### src/rtl/pipe_skid_reg.sv
// Circular-buffer pipeline register with valid/ready handshakes on both sides.
// Ready and valid come from flops, so there is no combinational path between the two handshakes.
module pipe_skid_reg #(
  parameter int WIDTH = 64,
  parameter int DEPTH = 2
) (
  input  logic                     clk,
  input  logic                     reset,
  input  logic                     flush,
  input  logic                     in_valid,
  input  logic [WIDTH-1:0]         in_data,
  output logic                     in_ready,
  output logic                     out_valid,
  output logic [WIDTH-1:0]         out_data,
  input  logic                     out_ready,
  output logic [$clog2(DEPTH):0]   count
);

  localparam int PW = $clog2(DEPTH);
  localparam int CW = PW + 1;
  localparam logic [CW-1:0] FULL_COUNT = CW'(DEPTH);
  localparam logic [CW-1:0] ONE_COUNT  = CW'(1);
  localparam logic [PW-1:0] ONE_PTR    = PW'(1);

  logic [WIDTH-1:0] mem_r [DEPTH];
  logic [PW-1:0]    rd_ptr_r;
  logic [PW-1:0]    wr_ptr_r;
  logic [CW-1:0]    count_r;
  logic             in_ready_r;
  logic             out_valid_r;

  logic             push_s;
  logic             pop_s;
  logic [CW-1:0]    count_nxt_s;

  // Handshake decode and next occupancy; flush suppresses both transfers.
  always_comb begin
    push_s      = 1'b0;
    pop_s       = 1'b0;
    count_nxt_s = count_r;
    if (!flush) begin
      push_s = in_valid && in_ready_r;
      pop_s  = out_valid_r && out_ready;
    end else begin
      push_s = 1'b0;
      pop_s  = 1'b0;
    end
    case ({push_s, pop_s})
      2'b10:   count_nxt_s = count_r + ONE_COUNT;
      2'b01:   count_nxt_s = count_r - ONE_COUNT;
      default: count_nxt_s = count_r;
    endcase
  end

  // Pointers, occupancy and the registered ready/valid flags.
  always_ff @(posedge clk) begin
    if (reset || flush) begin
      rd_ptr_r    <= '0;
      wr_ptr_r    <= '0;
      count_r     <= '0;
      in_ready_r  <= 1'b1;
      out_valid_r <= 1'b0;
    end else begin
      if (push_s) begin
        wr_ptr_r <= wr_ptr_r + ONE_PTR;
      end
      if (pop_s) begin
        rd_ptr_r <= rd_ptr_r + ONE_PTR;
      end
      count_r     <= count_nxt_s;
      in_ready_r  <= (count_nxt_s != FULL_COUNT);
      out_valid_r <= (count_nxt_s != '0);
    end
  end

  // Payload storage; contents are not cleared, pointers make stale entries unreachable.
  always_ff @(posedge clk) begin
    if (push_s && !reset) begin
      mem_r[wr_ptr_r] <= in_data;
    end
  end

  assign in_ready  = in_ready_r;
  assign out_valid = out_valid_r;
  assign out_data  = mem_r[rd_ptr_r];
  assign count     = count_r;

endmodule

### config.mk
export PLATFORM = ihp-sg13g2
export DESIGN_NAME = pipe_skid_reg
export DESIGN_NICKNAME = d
export VERILOG_FILES = /design/src/rtl/pipe_skid_reg.sv
export SDC_FILE = /design/constraint.sdc
export NUM_CORES = 1
export LEC_CHECK = 0
export ABC_AREA = 1
export BUFFER_PORTS_ARGS = -buffer_cell sg13g2_buf_2
export CORE_ASPECT_RATIO = 1.5
export CORE_MARGIN = 24
export CORE_UTILIZATION = 50
export CTS_BUF_LIST = sg13g2_buf_2
export DETAILED_ROUTE_END_ITERATION = 16
export GPL_TIMING_DRIVEN = 0
export PLACE_DENSITY = 0.78
export SLEW_MARGIN = 10
export SYNTH_ARGS = -nofsm -noshare
export SYNTH_HDL_FRONTEND = slang
export SYNTH_SLANG_ARGS = --single-unit
export TNS_END_PERCENT = 100
### constraint.sdc
create_clock -name clk -period 0.8 [get_ports clk]
set_input_delay 0.08 -clock clk [delete_from_list [all_inputs] [get_ports clk]]
set_output_delay 0.08 -clock clk [all_outputs]
set_load 0.01 [all_outputs]
; ---- Word level (Yosys, flattened, before mapping)
; Memories as Yosys holds them, arrays and structs flattened. A register that Yosys moved wholly into a read port is not among the register bits.
; Index checks and enable logic that the tools add are counted.
[totals]
ff_bits = 6
mem_bits_rw = 128
output_inout_bits = 68
word_cells = 26
mem_count = 1
[classes]
n_addsub = 4
n_eq_ne = 3
mux = 7
n_reduce_logical = 6
[mem_list]
columns = name, words, width, read_ports, rd_ports_with_merged_regs, wr, line_no
row1 = mem_r, 2, 64, 1, 1, 1, 25  ; logic [WIDTH-1:0] mem_r [DEPTH];
[ops]
columns = operator, n
row1 = 1-bit two-way mux, 6
row2 = 2-bit one-hot mux with 2 select lines, 1
row3 = 1-bit logical AND, 3
row4 = 1-bit adder (second input constant), 2
row5 = 2-bit by 1-bit adder with 2-bit output (second input constant), 1
row6 = 2-bit by 1-bit equality test with 1-bit output (second input constant), 1
row7 = 2-bit equality test (second input constant), 1
row8 = 2-bit inequality test (second input constant), 1
row9 = 2-bit nonzero test, 1
row10 = 2-bit by 1-bit subtractor with 2-bit output (second input constant), 1
row11 = 1-bit zero test, 1
row12 = 1-bit logical OR, 1

; ---- Longest topological paths before layout
; Gate-level depths: netlist (run 1).
[depth]
word_depth = 5
ltp_mapped = 8
ltp_nobuf = 7

; ---- Worst setup path after synthesis (run 1)
; Ideal clock, no wire load.
[synth_timing]
path_kind = reg2reg
from = register in_ready_r, in the netlist in_ready
to = memory mem_r[0][0]
t_arrival_ps = 719
t_required_ps = 674
path_slack_ps = -45
stages_incl_launch_ff = 8
n_path_buf = 3
period_less_slack_ps = 845
cell_sequence = dfrbpq_1 > nand2_2 > inv_1 > nand3_1 > buf_4 > buf_16 > buf_8 > o21ai_1
[synth_via]
elab_chain_cells = 5
[synth_rtl]
columns = item, line_no
row1 = "start, declared", 29  ; logic in_ready_r;
row2 = "start signal, assigned", 71  ; in_ready_r <= (count_nxt_s != FULL_COUNT);
row3 = 1-bit logical AND, 42  ; push_s = in_valid && in_ready_r;
row4 = 1-bit two-way mux, 41  ; if (!flush) begin
row5 = 1-bit logical AND, 78  ; if (push_s && !reset) begin
row6 = 1-bit two-way mux, 78
row7 = 1-bit two-way mux (implied by the code), 79  ; mem_r[wr_ptr_r] <= in_data;
row8 = "end, declared", 25
; No other way between the ends.

==> results_dict.tcl, run 1 <==
set metrics [dict create \
    status "finished with violations" \
    failed_checks "max-fanout violations, negative setup slack" \
    clk_latency_ns 0.44 \
    crit_type "reg2out" \
    clockBufferDepth 3 \
    drt-total-wl_um 31300 \
    cts_tree "built" \
    routabilityCongestion 0.579 \
    vias 5800 \
    switchingPower_uw 3690 \
    synth-seq-cells 135 \
    worst_path_max_delay_cell "dfrbpq_2" \
    wl_per_cell_um 29.3 \
    cap_violations 0 \
    grt.overflow.total 0 \
    die_x_um 171 \
    avgSynthCellArea_sq_um 19.0 \
    drv_fanout 1 \
    p_total_uw 17200 \
    antenna_found_initial 0 \
    comb_power_share 0.170 \
    setup_viol 200 \
    skew_ns 0.0363 \
    clk_pin_slew_ns 0.06 \
    grt_pass1_vias 6010 \
    min_period_over_period 1.60 \
    die-area_sq_um 39600 \
    max_freq_mhz 780 \
    path_cells "buf_2 -> buf_8 -> buf_8 -> mux2_1 -> buf_2" \
    portBuffers 136 \
    cts_buffers 49 \
    worstMarginPinSlew_ns 0.189 \
    htreeDepth 5 \
    critPathBufInv 4 \
    report.final.slew_viol_count 0 \
    vdd_ir_drop_max_uv 18500 \
    n_tap_cell 0 \
    die_y_um 232 \
    crit_path_end_kind "output pin" \
    slew_headroom 0.925 \
    seqPwrFrac 0.651 \
    yosys_warnings 1 \
    ys_types 18 \
    row_count 48 \
    core_region_area_sq_um 22200 \
    fill_cells 674 \
    drive_gt1_frac 0.333 \
    grt_use_total 0.101 \
    layout-area-overhead-vs-synth_pct 63.1 \
    grt_pass1_wl_um 44700 \
    p_leak_uw 0.459 \
    drc 0 \
    critPathTopFamily "buffers and inverters" \
    nets 1131 \
    initial_core_util 0.508 \
    place_hpwl_um 18400 \
    synth_cells 594 \
    utilization 0.829 \
    hold_class "in2reg" \
    swShare 0.215 \
    rsz0062_at_grt "yes" \
    crit_required_ns 0.72 \
    cp-start-kind "flop" \
    critPathMaxStageDelay_ns 0.23 \
    layout_setup_ws_ns -0.482 \
    p_per_area_nw_per_um2 936 \
    min_period_ns 1.28 \
    clkPwrFrac 0.179 \
    cp_max_fo 8 \
    diodes 0 \
    cts-root-buf "buf_2" \
    hold_violations 0 \
    clock_sinks 135 \
    p_int_uw 13500 \
    grt_max_degree 17 \
    netlist_area_sq_um 11300 \
    dr.pass1.iters 4 \
    first_iter_violations 329 \
    ys_seq_area_frac 0.586 \
    vias_per_cell 5.44 \
    arrival_ns 1.20 \
    io_pins 137 \
    detail-route-antenna-nets 0 \
]
==> layer usage <==
| layer | track usage | wire length, um |
|---|---|---|
| Metal3 | 0.138 | 11800 |
| Metal2 | 0.277 | 18000 |
| Metal5 | 0 | 0 |
| Metal4 | 0.00324 | 1540 |
==> kinds of logic (layout without fill, tap and decap cells) <==
logic type	after synthesis	count (layout)	synth area share
and+or+nand+nor	155	155	0.102
DFF	135	135	0.586
xor gates and xnor gates	3	3	0.00386
AOI/OAI and AO/OA	128	128	0.103
buffers and inverters	108	447	0.101
muxes	64	64	0.103
other	1	135	0.000643
==> what timing repair did <==
action                     4_1_cts  5_1_grt
setup buffers                   33       21
hold endpoints to repair       135        0
hold buffers                    66        0
gates resized for setup        232       68
pin swaps                       18       29
setup endpoints to repair      200      200
==> state kept, by name, summed over array words and instances (netlist names), named ones only <==
| register | cells |
|---|---|
| count | 2 |
| mem_r | 128 |
| in_ready | 1 |
| rd_ptr_r | 1 |
| out_valid | 1 |
| wr_ptr_r | 1 |
==> power by group through the flow <==
stage / Sequential (uW) / Clock, uW / Combinational (uW)
after floorplan: 11100 / 0 / 1290
after global placement: 11200 / 0 / 2060
after detailed placement: 11200 / 0 / 2140
after CTS: 11100 / 2990 / 2700
after global routing: 11300 / 3420 / 3180
final: 11200 / 3080 / 2930
==> path summary, 6_finish.rpt <==
check / slack, ns / to / cells after the start / start
max: -0.48 / out_data[38] / 5 / flop
min: 0.07 / count[1]$_SDFF_PP0_ / 6 / flush
max reg2reg: -0.43 / mem_r[0][35]$_DFFE_PP_ / 10 / in_ready$_SDFF_PP1_
min reg2reg: 0.29 / mem_r[0][47]$_DFFE_PP_ / 2 / mem_r[0][47]$_DFFE_PP_
==> stage by stage <==
| stage | setup WS [ns] | area, sq um | setup TNS (ns) | hold slack [ns] | std cells |
|---|---|---|---|---|---|
| 3_3_place_gp | -0.170 | 13500 | -20.93 | 0.273 | 864 |
| 5_1_grt | -0.587 | 18400 | -87.16 | 0.0405 | 1067 |
| 3_5_place_dp | -0.683 | 13700 | -96.30 | 0.274 | 899 |
| 2_1_floorplan | -0.0196 | 12300 | -1.85 | 0.204 | 728 |
| 6_report | -0.482 | 18400 | -71.89 | 0.0670 | 1067 |
| 4_1_cts | -0.482 | 17900 | -67.74 | -0.0188 | 1051 |
==> worst reg2reg max path: stages, from the launching register on <==
cell and delay (ns):
dfrbpq_2 0.21, nand2_2 0.07, buf_1 0.09, inv_2 0.03, nand3_1 0.08, buf_4 0.12, buf_8 0.08, buf_16 0.08
buf_16 0.07, buf_16 0.07, o21ai_1 0.17
==> synthesized netlist by cell type <==
cell	n	area [sq um]
o21ai_1	128	1160
inv_1	72	392
mux2_1	64	1160
nor2_2	1	10.9
nand2_2	3	32.7
buf_16	1	45.4
tiehi	1	7.26
nand2_1	137	994
nor2_1	5	36.3
nor2b_1	1	9.07
nand3_1	7	63.5
xnor2_1	2	29.0
buf_8	26	613
buf_4	2	29.0
buf_2	7	63.5
dfrbpq_1	135	6610
nor3_1	1	9.07
xor2_1	1	14.5
==> cells in the final DEF (no fill, tap or decap), types with 7 or more instances in the layout <==
cell type	instances
nand3_1	7
tiehi	135
nand2_2	66
buf_16	70
inv_1	77
mux2_1	64
buf_1	20
nand2_1	74
o21ai_1	128
buf_8	19
dlygate4sd3_1	66
buf_2	190
dfrbpq_1	133
==> cell type report <==
class,instances,area [sq um],area share
clock inverters,7,38.1,0.00207
multi-input cells,350,3760,0.204
flip-flops and latches,135,6620,0.360
repair buffers,289,4950,0.269
clock buffers,49,445,0.0242
plain buffers,30,1220,0.0664
tie cells,135,980,0.0532
inverters,72,396,0.0215
No activity file was read; power rests on OpenSTA's default activity.
==> inputs of run 2 (changes only) <==
- RECOVER_POWER: default -> 50
==> run 2 against run 1 <==
The flow still finishes with violations (max-fanout violations, negative setup slack). Sequential power barely moved. Routed wire length about the same. Final area is essentially flat. Sequential share of layout area about the same. Final cell count is the same. Clock skew about the same. Global-route usage unchanged. Clock power about the same. Fmax barely moved. Hold slack improved by 0.0055 ns. Critical path type unchanged. Critical endpoint unchanged. Largest cell class unchanged. Largest power group unchanged.
==> results_dict.tcl, run 2 (synthesis results as in run 1) <==
set metrics [dict create \
    status "finished with violations" \
    failed_checks "max-fanout violations, negative setup slack" \
    portBuffers 136 \
    arrival_ns 1.20 \
    wl_per_cell_um 29.3 \
    utilization 0.828 \
    final_cell_mix "190 x buf_2, 135 x tiehi, 133 x dfrbpq_1" \
    placed_cells 899 \
    p_leak_uw 0.459 \
    worst_path_max_delay_cell "dfrbpq_2" \
    critPathTopFamily "buffers and inverters" \
    grt_max_degree 17 \
    swShare 0.215 \
    comb_power_share 0.170 \
    slew_headroom 0.925 \
    min_to "count[1]$_SDFF_PP0_" \
    min_period_over_period 1.60 \
    min_period_ns 1.28 \
    cp_max_fo 8 \
    cts-root-buf "buf_2" \
    final_common_cell "buf_2" \
    clkPwrFrac 0.179 \
    antenna_found_initial 0 \
    skew_ns 0.0362 \
    r2r_slack_ns -0.48 \
    worstMarginPinSlew_ns 0.189 \
    initial_core_util 0.508 \
    place_hpwl_um 18400 \
    crit_type "reg2out" \
    diodes 0 \
    grt.overflow.total 0 \
    largest-register "mem_r" \
    crit_required_ns 0.72 \
    die_y_um 232 \
    largest_reg_flops 128 \
    drive_gt1_frac 0.332 \
    rsz0062_at_grt "yes" \
    seqPwrFrac 0.651 \
    die-area_sq_um 39600 \
    p_per_area_nw_per_um2 936 \
    io_pins 137 \
    fin_tns_setup_ns -78.62 \
    path_cells "buf_2 -> buf_8 -> buf_8 -> mux2_1 -> buf_2" \
    cts_buffers 49 \
    routabilityCongestion 0.579 \
    switchingPower_uw 3690 \
    nets 1131 \
    whs_path_depth 6 \
    cap_violations 0 \
    p_total_uw 17200 \
    grt_use_total 0.101 \
    p_int_uw 13500 \
    stdcell_count 1067 \
    cts_tree "built" \
    grt_pass1_wl_um 44700 \
    grt_pass1_vias 6010 \
    clockBufferDepth 3 \
    htreeDepth 5 \
    clock_sinks 135 \
    dr.pass1.iters 4 \
    hold_violations 0 \
    die_x_um 171 \
    r2r_start "in_ready$_SDFF_PP1_" \
    report.final.slew_viol_count 0 \
    min_from "flush" \
    critPathBufInv 4 \
    layout_setup_ws_ns -0.482 \
    crit_path_end_kind "output pin" \
    cp-start-kind "flop" \
    drt-total-wl_um 31300 \
    drc 0 \
    row_count 48 \
    hold_class "in2reg" \
    place_ws_ns -0.683 \
    n_tap_cell 0 \
    vias 5791 \
    detail-route-antenna-nets 0 \
    reg2reg_depth 10 \
    rr_endpoint "mem_r[0][35]$_DFFE_PP_" \
    drv_fanout 1 \
    setup_viol 200 \
    vias_per_cell 5.43 \
    clk_latency_ns 0.44 \
    layout-area-overhead-vs-synth_pct 63.0 \
    max_freq_mhz 780 \
    critPathMaxStageDelay_ns 0.23 \
    fill_cells 675 \
    vdd_ir_drop_max_uv 18500 \
    core_region_area_sq_um 22200 \
    clk_pin_slew_ns 0.06 \
    first_iter_violations 330 \
]
run 2: cell count changes in the layout (fill, tap and decap cells not counted):
cell and delta:
nand2_1 +1, nand2_2 -1
run 2: area by class of cell:
class	count	area, sq um	share of cell area
tie	135	980	0.0533
clock buffer	49	445	0.0242
buffer	30	1220	0.0664
timing repair buffer	289	4950	0.269
multi-input combinational	350	3750	0.204
clock inverter	7	38.1	0.00207
inverter	72	396	0.0215
sequential	135	6620	0.360
run 2: layer usage:
layer / vias up / track usage / wire (um)
Metal5: - / 0 / 0
Metal4: 0 / 0.00324 / 1510
Metal3: 222 / 0.138 / 11800
Metal2: 2726 / 0.277 / 18000
Metal1: 2843 / - / -
run 2: what timing repair did:
item                       CTS  global route
hold buffers                66             0
setup endpoints to repair  200           200
hold endpoints to repair   135             0
setup buffers               33            21
pin swaps                   18            29
resized for setup          232            68
run 2: power by group through the flow:
stage,combinational (uW),clock (uW),sequential [uW]
global placement,2060,0,11200
CTS,2700,2990,11100
floorplan,1290,0,11100
finish,2930,3080,11200
detailed placement,2140,0,11200
global route,3180,3420,11300
run 2: how the worst max path moves through the flow:
stage | end | cells past startpoint | slack [ns]
4_1_cts | out_data[47] | 5 | -0.48
3_3_place_gp | out_data[14] | 4 | -0.17
3_5_place_dp | mem_r[0][31]$_DFFE_PP_ | 10 | -0.68
6_report | out_data[38] | 5 | -0.48
5_1_grt | out_data[45] | 5 | -0.59
2_1_floorplan | mem_r[0][0]$_DFFE_PP_ | 7 | -0.02
run 2: stage by stage:
stage	hold WS (ns)	instance area, sq um
global placement	0.273	13500
detailed placement	0.274	13700
CTS	-0.0188	17900
finish	0.0725	18400
floorplan	0.204	12300
global route	0.0442	18400
run 2: worst register-to-register path: cells and delay by family (launching register included):
kind | cells | stage delay [ns]
buffers and inverters | 7 | 0.56
flip-flops | 1 | 0.21
AND/OR/NAND/NOR | 2 | 0.19
AO/OA/AOI/OAI | 1 | 0.17
